$ cat src/rtl/seg_pkg.sv
// seg_pkg: register map, CTRL layout, reset constants and segment patterns for the display controller
package seg_pkg;
    localparam logic [1:0] REG_VALUE  = 2'd0;
    localparam logic [1:0] REG_CTRL   = 2'd1;
    localparam logic [1:0] REG_STATUS = 2'd2;

    typedef struct packed {
        logic       en;
        logic [10:0] pad;
        logic [3:0] bright;
        logic [7:0] bmask;
        logic [7:0] mask;
    } ctrl_t;

    localparam logic [31:0] CTRL_RST   = 32'h800F00FF;
    localparam logic [31:0] CTRL_WMASK = 32'h800FFFFF;
    localparam logic [6:0]  SEG_OFF    = 7'h7F;

    // bit 6 = segment a ... bit 0 = segment g, active-low
    localparam logic [6:0] SEG_TABLE [16] = '{
        7'h01, 7'h4F, 7'h12, 7'h06, 7'h4C, 7'h24, 7'h20, 7'h0F,
        7'h00, 7'h04, 7'h08, 7'h60, 7'h31, 7'h42, 7'h30, 7'h38
    };
endpackage

$ cat src/rtl/seg_scan_ctrl_if.sv
// seg_scan_ctrl_if: Wishbone slave bus bundle for the display controller
interface seg_scan_ctrl_if;
    logic [3:0]  ADR_I;
    logic [31:0] DAT_I;
    logic [31:0] DAT_O;
    logic        STB_I;
    logic        CYC_I;
    logic        WE_I;
    logic        ACK_O;

    modport master (output ADR_I, DAT_I, STB_I, CYC_I, WE_I, input DAT_O, ACK_O);
    modport slave  (input ADR_I, DAT_I, STB_I, CYC_I, WE_I, output DAT_O, ACK_O);
endinterface

$ cat src/rtl/seg_hex_decode.sv
// seg_hex_decode: hex nibble to active-low seven-segment pattern
module seg_hex_decode
    import seg_pkg::*;
(
    input  logic [3:0] nib,
    output logic [6:0] seg
);
    assign seg = SEG_TABLE[nib];
endmodule

$ cat src/rtl/seg_scan_ctrl.sv
// seg_scan_ctrl: Wishbone-mapped eight-digit seven-segment scan controller with PWM and blink
module seg_scan_ctrl
    import seg_pkg::*;
#(
    parameter int CLOCKFREQ  = 100000000,
    parameter int REFRESH_HZ = 500,
    parameter int BLINK_HZ   = 2
) (
    input  logic           CLK_I,
    input  logic           RST_I,
    seg_scan_ctrl_if.slave bus,
    output logic [7:0]     O_anode,
    output logic [6:0]     O_cathode
);
    localparam int PHASE_RAW = CLOCKFREQ / (REFRESH_HZ * 128);
    localparam int PHASE_DIV = PHASE_RAW < 1 ? 1 : PHASE_RAW;
    localparam int BLINK_RAW = CLOCKFREQ / (2 * BLINK_HZ);
    localparam int BLINK_DIV = BLINK_RAW < 1 ? 1 : BLINK_RAW;
    localparam int PW = PHASE_DIV > 1 ? $clog2(PHASE_DIV) : 1;
    localparam int BW = BLINK_DIV > 1 ? $clog2(BLINK_DIV) : 1;

    logic [PW-1:0] pre_cnt;
    logic [BW-1:0] blink_cnt;
    logic [6:0]    scan;
    logic          blink;
    logic [31:0]   value;
    ctrl_t         ctrl;
    logic [31:0]   rd_data;
    logic [2:0]    digit;
    logic [3:0]    nib;
    logic [6:0]    seg;
    logic          req, tick, bdone, lit, unused_adr;

    assign unused_adr = ^bus.ADR_I[1:0];
    assign digit = scan[6:4];
    assign nib   = value[{digit, 2'b00} +: 4];

    seg_hex_decode u_dec (.nib(nib), .seg(seg));

    // bus request, counter terminal counts, lit gating and read mux
    always_comb begin
        req     = bus.CYC_I & bus.STB_I & ~bus.ACK_O;
        tick    = pre_cnt == PW'(PHASE_DIV - 1);
        bdone   = blink_cnt == BW'(BLINK_DIV - 1);
        lit     = ctrl.en & ctrl.mask[digit] & (scan[3:0] <= ctrl.bright) & ~(ctrl.bmask[digit] & blink);
        rd_data = bus.ADR_I[3:2] == REG_VALUE  ? value :
                  bus.ADR_I[3:2] == REG_CTRL   ? 32'(ctrl) :
                  bus.ADR_I[3:2] == REG_STATUS ? {23'd0, blink, 5'd0, digit} : 32'd0;
    end

    // free-running prescaler, scan counter and blink phase; untouched by register writes
    always_ff @(posedge CLK_I or posedge RST_I) begin
        if (RST_I) begin
            pre_cnt   <= '0;
            scan      <= '0;
            blink_cnt <= '0;
            blink     <= 1'b0;
        end else begin
            pre_cnt   <= tick ? '0 : pre_cnt + 1'b1;
            scan      <= tick ? scan + 1'b1 : scan;
            blink_cnt <= bdone ? '0 : blink_cnt + 1'b1;
            blink     <= bdone ? ~blink : blink;
        end
    end

    // Wishbone slave: one-cycle ack, register write on the ack edge, registered read data
    always_ff @(posedge CLK_I or posedge RST_I) begin
        if (RST_I) begin
            bus.ACK_O <= 1'b0;
            bus.DAT_O <= '0;
            value     <= '0;
            ctrl      <= ctrl_t'(CTRL_RST);
        end else begin
            bus.ACK_O <= req;
            bus.DAT_O <= (req & ~bus.WE_I) ? rd_data : '0;
            if (req & bus.WE_I & (bus.ADR_I[3:2] == REG_VALUE)) value <= bus.DAT_I;
            if (req & bus.WE_I & (bus.ADR_I[3:2] == REG_CTRL)) ctrl <= ctrl_t'(bus.DAT_I & CTRL_WMASK);
        end
    end

    // anode and cathode registered together so they never disagree
    always_ff @(posedge CLK_I or posedge RST_I) begin
        if (RST_I) begin
            O_anode   <= '0;
            O_cathode <= SEG_OFF;
        end else begin
            O_anode   <= lit ? 8'd1 << digit : 8'd0;
            O_cathode <= lit ? seg : SEG_OFF;
        end
    end
endmodule
$ cat src/flat_wrapper.sv
// flat-port wrapper written by rule: the top's interface ports become plain ports
module seg_scan_ctrl_flat import seg_pkg::*;
#(
    parameter int CLOCKFREQ  = 100000000,
    parameter int REFRESH_HZ = 500,
    parameter int BLINK_HZ   = 2
)
  (CLK_I, RST_I, O_anode, O_cathode, bus_ADR_I, bus_DAT_I, bus_STB_I, bus_CYC_I, bus_WE_I, bus_DAT_O, bus_ACK_O);
  seg_scan_ctrl_if bus_i ();
  input  logic CLK_I;
  input  logic RST_I;
  output logic [7:0] O_anode;
  output logic [6:0] O_cathode;
  input wire logic [$bits(bus_i.ADR_I)-1:0] bus_ADR_I;
  input wire logic [$bits(bus_i.DAT_I)-1:0] bus_DAT_I;
  input wire logic [$bits(bus_i.STB_I)-1:0] bus_STB_I;
  input wire logic [$bits(bus_i.CYC_I)-1:0] bus_CYC_I;
  input wire logic [$bits(bus_i.WE_I)-1:0] bus_WE_I;
  output wire logic [$bits(bus_i.DAT_O)-1:0] bus_DAT_O;
  output wire logic [$bits(bus_i.ACK_O)-1:0] bus_ACK_O;
  assign bus_i.ADR_I = bus_ADR_I;
  assign bus_i.DAT_I = bus_DAT_I;
  assign bus_i.STB_I = bus_STB_I;
  assign bus_i.CYC_I = bus_CYC_I;
  assign bus_i.WE_I = bus_WE_I;
  assign bus_DAT_O = bus_i.DAT_O;
  assign bus_ACK_O = bus_i.ACK_O;
  seg_scan_ctrl #(.CLOCKFREQ(CLOCKFREQ), .REFRESH_HZ(REFRESH_HZ), .BLINK_HZ(BLINK_HZ)) u_core (.CLK_I(CLK_I), .RST_I(RST_I), .bus(bus_i), .O_anode(O_anode), .O_cathode(O_cathode));
endmodule
$ cat config.mk
export PLATFORM = ihp-sg13g2
export DESIGN_NAME = seg_scan_ctrl_flat
export DESIGN_NICKNAME = d
export VERILOG_FILES = /design/src/rtl/seg_pkg.sv /design/src/rtl/seg_scan_ctrl_if.sv /design/src/rtl/seg_hex_decode.sv /design/src/rtl/seg_scan_ctrl.sv /design/src/flat_wrapper.sv
export SDC_FILE = /design/constraint.sdc
export NUM_CORES = 1
export LEC_CHECK = 0
export BUFFER_PORTS_ARGS = -buffer_cell sg13g2_buf_2
export CELL_PAD_IN_SITES_DETAIL_PLACEMENT = 1
export CELL_PAD_IN_SITES_GLOBAL_PLACEMENT = 1
export CORE_MARGIN = 20
export CORE_UTILIZATION = 48
export DETAILED_ROUTE_END_ITERATION = 10
export GPL_TIMING_DRIVEN = 1
export PLACE_DENSITY_LB_ADDON = 0.1
export RECOVER_POWER = 50
export SLEW_MARGIN = 5
export SYNTH_ARGS = -nofsm -noshare
export SYNTH_HDL_FRONTEND = slang
export SYNTH_HIERARCHICAL = 1
export SYNTH_SLANG_ARGS = --single-unit
$ cat constraint.sdc
create_clock -name CLK_I -period 3.15 [get_ports CLK_I]
set_clock_uncertainty 0.05 [all_clocks]
set_input_delay 0 -clock CLK_I [delete_from_list [all_inputs] [get_ports CLK_I]]
set_output_delay 0 -clock CLK_I [all_outputs]
set_load 0.01 [all_outputs]
==> impl_metrics.json, run 1 <==
{
  "finalPower_w": 0.005460,
  "drc": 0,
  "power.share.sequential_pct": 52.2,
  "yosysSeqAreaShare_pct": 59.58,
  "syn_area_um2": 11920,
  "grt_overflow": 0,
  "period_share_pct": 61.56,
  "crit_fanout": 8,
  "synth_compound_area_share_pct": 4.777,
  "yosys.area_share.simple_pct": 14.69,
  "root_buffer": "buf_8",
  "wl_um": 23260,
  "critPathArrivalTime_ns": 2.12,
  "maxCapViolations": 0,
  "postCtsSetupRepairBufs": 0,
  "p_int_w": 0.004499,
  "die_area_um2": 39050,
  "drt_first_iter_violations": 289,
  "ys_ff_latch": 145,
  "vias": 4718,
  "endpoint_kind": "flip-flop",
  "cts.sinks": 145,
  "utilization_pct": 62.31,
  "synth_comb_area_leader": "simple AND/OR/NAND/NOR gates",
  "n_antenna_cell": 0,
  "switching_share_pct": 17.59,
  "nNetsFinal": 803,
  "violations": "fanout limit",
  "synthMuxAreaShare_pct": 11.47,
  "hold_viol": 0,
  "routed-wl-metal3_um": 9397,
  "status": "finished with violations",
  "initial_utilization_pct": 50.08,
  "grt_setup_unrepaired": "no",
  "synth.avg_cell_area_um2": 21.06,
  "tightestPinTransition_ns": 0.5820,
  "cts_made_buffers": 49,
  "design_area_um2": 14830,
  "die_x_um": 197.6,
  "grt_pass1_wl_um": 36270,
  "grt_max_degree": 17,
  "syn2layout_area_growth_pct": 24.41,
  "slew-limit-headroom_pct": 76.79,
  "yosysUniqueCellTypes": 33,
  "routabilityCongestion": 0.5204,
  "synth.top_cell.area_share_pct": 59.58,
  "clkPwrFrac_pct": 39.8,
  "fill_cells": 1399,
  "dr_wl_metal4_um": 427,
  "crit_path_start_kind": "flip-flop",
  "first_pass_iters": 4,
  "drv_slew": 0,
  "cts_resized": 0,
  "fp-row-count": 40,
  "cts_tree": "done",
  "fp.dieH_um": 197.6,
  "required_ns": 3.33,
  "placed_area_um2": 12660,
  "io_buffers": 86,
  "place_inst": 670,
  "pwr-share-comb_pct": 8.0,
  "vias_per_cell": 6.088,
  "synth_xor_area_share_pct": 4.870,
  "wl_per_cell_um": 30.01,
  "max_clock_freq_mhz": 515.7,
  "syn-num-nets": 607,
  "clk_path_buf_depth": 3,
  "clk_latency_ns": 0.37,
  "grt_usage_pct": 8.098,
  "vdd_drop_max_v": 0.005726,
  "path_clk_slew_ns": 0.02,
  "ant_nets": 0,
  "period_minus_slack_ns": 1.939,
  "drv_fanout": 1,
  "instances_no_fill": 775,
  "powerDensity_nw_per_um2": 368.1,
  "synthFlopType": "dfrbpq_1",
  "core_area_um2": 23800,
  "maxUsedRoutingLayer": "Metal4",
  "critical_path_class": "reg2reg",
  "synth_top_area_cell": "dfrbpq_1",
  "htree_levels": 5,
  "nWellTaps": 0,
  "drive_gt1_share_pct": 11.87,
  "antenna_found_initial": 0,
  "dpl.hpwl_um": 16650,
  "io_pins": 89,
  "cellLeakagePower_nw": 600.4,
  "first_global_vias": 5193,
  "ys_top_cells_by_area": "dfrbpq_1, mux2_1, mux4_1, nor2_1, nand2_1",
  "ff2ff_setup_slack_ns": 1.21,
  "hold_path.class": "in2reg",
  "p_switching_w": 0.0009603,
  "timing.setup.tns_ns": 0,
  "netlist_instances": 566,
  "ys_warn_count": 5,
  "setup_viol": 0,
  "wl_metal2_um": 13430
}
==> kinds of logic after synthesis <==
kind of cell,after synthesis
AND/OR/NAND/NOR,204
AO/OA/AOI/OAI,59
flip-flops,145
buffers and inverters,58
XOR/XNOR,40
multiplexers,60
==> repair_timing <==
action                     CTS  global route
setup endpoints to repair    0             0
hold endpoints to repair    65             0
hold buffers                41             0
==> area by class of cell <==
type	instances	area, um2	area share (%)
multi-input combinational	363	4269	28.78
timing repair buffer	180	1747	11.78
sequential	145	7103	47.89
clock buffer	49	1504	10.14
inverter	23	127.0	0.8563
clock inverter	15	81.65	0.5505
==> synthesized netlist by cell type (15+ instances only) <==
master	number
a21oi_1	15
xnor2_1	21
buf_1	15
inv_1	22
nor2_1	59
and2_1	19
o21ai_1	33
mux2_1	46
dfrbpq_1	145
nand3_1	22
nand2_1	44
nand4_1	15
xor2_1	19
==> worst paths after layout <==
kind,from,to,cells after the start
worst max-delay path,u_core/scan[4]$_DFFE_PP0P_,u_core/O_cathode[5]$_DFF_PP1_,8
worst min-delay path,bus_DAT_I[19],u_core/ctrl[19]$_DFFE_PP1P_,3
max in group asynchronous,RST_I,u_core/value[21]$_DFFE_PP0P_,7
worst max register to register,u_core/scan[4]$_DFFE_PP0P_,u_core/O_cathode[5]$_DFF_PP1_,8
min in group asynchronous,RST_I,u_core/O_anode[6]$_DFF_PP0_,3
worst min register to register,u_core/value[29]$_DFFE_PP0P_,u_core/bus.DAT_O[29]$_DFF_PP0_,1
==> flip-flops by register name (all words and copies together), names as in the netlist, 7 cells and up <==
name and count:
u_core/bus.DAT_O 32, u_core/value 32, u_core/blink_cnt 25, u_core/ctrl 21, u_core/pre_cnt 11, u_core/O_anode 8
u_core/O_cathode 7, u_core/scan 7
==> critical path: stages (launching register included) <==
cell	delay, ns
dfrbpq_1	0.35
buf_1	0.37
mux4_1	0.35
mux2_1	0.17
buf_1	0.16
nor2b_1	0.11
o21ai_1	0.11
o21ai_1	0.07
nor2_1	0.06
==> metal layers <==
layer	track usage (%)	vias up
Metal2	21.80	2192
Metal1	-	2465
Metal4	0	0
Metal5	0	-
Metal3	11.75	61
==> stage by stage <==
step           hold slack [ns]  worst slack, ns
6_report               0.09936            1.211
5_1_grt                0.07822            1.009
4_1_cts                0.08310            1.164
3_5_place_dp            0.1056            1.185
3_3_place_gp            0.1033            1.241
2_1_floorplan          0.03137           0.4195
==> power groups by stage <==
stage	Clock [W]	Combinational [W]	Sequential, W
6_report	0.00217	0.000435	0.00285
5_1_grt	0.00229	0.000483	0.00287
4_1_cts	0.00220	0.000448	0.00285
3_5_place_dp	0	0.000405	0.00287
3_3_place_gp	0	0.000390	0.00287
2_1_floorplan	0	0.000303	0.00285
==> layout by cell type (no fill, tap or decap), types with 2 or more instances in the layout <==
cell type / instances
mux2_1: 46
buf_16: 16
a21o_1: 2
buf_2: 38
buf_1: 101
nand2_1: 44
nand3b_1: 4
nor2_1: 59
dlygate4sd3_1: 41
mux4_1: 14
nor3_1: 9
and3_1: 4
buf_8: 33
xor2_1: 19
dfrbpq_1: 145
xnor2_1: 21
o21ai_1: 33
and2_1: 19
a221oi_1: 2
nand4_1: 15
nand3_1: 22
nor4_1: 4
nand2b_1: 7
nor2b_1: 13
inv_1: 37
a21oi_1: 15
a22oi_1: 6
Note: power is estimated with default switching activity, not from simulation.
==> inputs of run 2 (changes only) <==
Clock period 3.15 ns to 2 ns, I/O delays scaled along.
==> run 2 against run 1 <==
Net effect: the flow still finishes with violations (fanout limit); critical path depth is 1 lower; register-to-register slack worse by 1.0 ns; sequential power is 58% higher; clock power is 58% higher; total power is 58% higher; largest power group unchanged; highest routed layer unchanged.
==> impl_metrics.json, run 2 (same netlist as run 1, synthesis figures left out) <==
{
  "io_buffers": 86,
  "path_clk_slew_ns": 0.03,
  "placed_area_um2": 12770,
  "syn2layout_area_growth_pct": 25.43,
  "drv_fanout": 1,
  "clk_path_buf_depth": 3,
  "vias": 4748,
  "status": "finished with violations",
  "slew-limit-headroom_pct": 79.22,
  "finalPower_w": 0.008603,
  "drive_gt1_share_pct": 12.71,
  "required_ns": 2.20,
  "hold_viol": 0,
  "r2r-start": "u_core/bus.ACK_O$_DFF_PP0_",
  "htree_levels": 5,
  "grt_setup_unrepaired": "no",
  "fp.dieH_um": 197.6,
  "seq_area_um2": 7103,
  "crit_path_start": "u_core/bus.ACK_O$_DFF_PP0_",
  "critPathArrivalTime_ns": 2.02,
  "hold_path.class": "in2reg",
  "die_x_um": 197.6,
  "dpl.hpwl_um": 16520,
  "setup_viol": 0,
  "cts_made_buffers": 49,
  "mostFrequentLayoutCells": "dfrbpq_1, buf_1, nor2_1",
  "violations": "fanout limit",
  "routabilityCongestion": 0.5234,
  "vdd_drop_max_v": 0.005710,
  "tightestPinTransition_ns": 0.5211,
  "grt_overflow": 0,
  "core_area_um2": 23800,
  "powerDensity_nw_per_um2": 575.3,
  "design_area_um2": 14950,
  "mostFrequentLayoutCell": "dfrbpq_1",
  "period_share_pct": 91.29,
  "nNetsFinal": 815,
  "drc": 0,
  "antenna_found_initial": 0,
  "hold_slack_ns": 0.1022,
  "fill_cells": 1389,
  "grt_max_degree": 17,
  "die_area_um2": 39050,
  "crit_path_start_kind": "flip-flop",
  "wl_per_cell_um": 29.57,
  "ant_nets": 0,
  "critical_path_class": "reg2reg",
  "min_from": "bus_DAT_I[3]",
  "root_buffer": "buf_8",
  "io_pins": 89,
  "utilization_pct": 62.82,
  "multi_input_area_um2": 4275,
  "clk_latency_ns": 0.37,
  "maxCapViolations": 0,
  "first_global_vias": 5088,
  "nWellTaps": 0,
  "cellLeakagePower_nw": 594.8,
  "vias_per_cell": 6.033,
  "drv_slew": 0,
  "reg_top3": "u_core/bus.DAT_O: 32 flops, u_core/value: 32 flops, u_core/blink_cnt: 25 flops",
  "drt_first_iter_violations": 151,
  "cts.sinks": 145,
  "first_pass_iters": 4,
  "n_antenna_cell": 0,
  "endpoint_kind": "flip-flop",
  "crit_fanout": 8,
  "cts_tree": "done",
  "grt_usage_pct": 7.966,
  "grt_pass1_wl_um": 35620,
  "wl_um": 23270,
  "timing.setup.tns_ns": 0,
  "fp-row-count": 40,
  "max_clock_freq_mhz": 547.7,
  "period_minus_slack_ns": 1.826,
  "initial_utilization_pct": 50.08
}
run 2: through the flow:
stage / setup WS [ns] / cells
3_3_place_gp: 0.3389 / 679
6_report: 0.1743 / 787
2_1_floorplan: 0.4796 / 566
4_1_cts: 0.0008575 / 783
5_1_grt: 0.03180 / 787
3_5_place_dp: 0.3033 / 679
run 2: layer usage:
metal   wire length [um]  share of wire, %  global-route usage (%)
Metal2             13460                58                   20.91
Metal3              9541                41                   11.97
Metal4               271               1.2                       0
Metal5                 0                 0                       0
run 2: report_power, final:
group / internal, W / total [W] / switching [W]
combinational: 0.000363 / 0.000675 / 0.000312
clock: 0.00239 / 0.00343 / 0.00104
sequential: 0.00433 / 0.00450 / 0.000164
run 2: final timing paths:
| path | to | slack (ns) | depth (start not counted) |
|---|---|---|---|
| worst min-delay path | u_core/ctrl[3]$_DFFE_PP1P_ | 0.10 | 3 |
| min in group asynchronous | u_core/scan[1]$_DFFE_PP0P_ | 0.35 | 3 |
| max in group asynchronous | u_core/O_anode[4]$_DFF_PP0_ | 0.80 | 6 |
| worst max register to register | u_core/bus.DAT_O[24]$_DFF_PP0_ | 0.17 | 7 |
| worst min register to register | u_core/bus.DAT_O[29]$_DFF_PP0_ | 0.24 | 1 |
| worst max-delay path | u_core/bus.DAT_O[24]$_DFF_PP0_ | 0.17 | 7 |
run 2: critical path, stage by stage (launching register included):
cell           delay, ns
dfrbpq_1            0.18
nand3b_1            0.13
dlygate4sd3_1       0.42
nand2b_1            0.18
nand2b_2            0.21
nor2_1              0.19
buf_1               0.21
and2_1              0.13
run 2: layout make-up:
class                           count  share of cell area, %
Timing Repair Buffer              192                  12.46
Inverter                           23                 0.8493
Multi-Input combinational cell    363                  28.59
Sequential cell                   145                  47.50
Clock inverter                     15                 0.5460
Clock buffer                       49                  10.06
run 2: repair_timing:
item,in CTS,in global routing
endpoints found under the setup margin,0,8
hold buffers,40,0
setup buffers,0,4
resized for setup,0,1
hold endpoints to repair,62,0
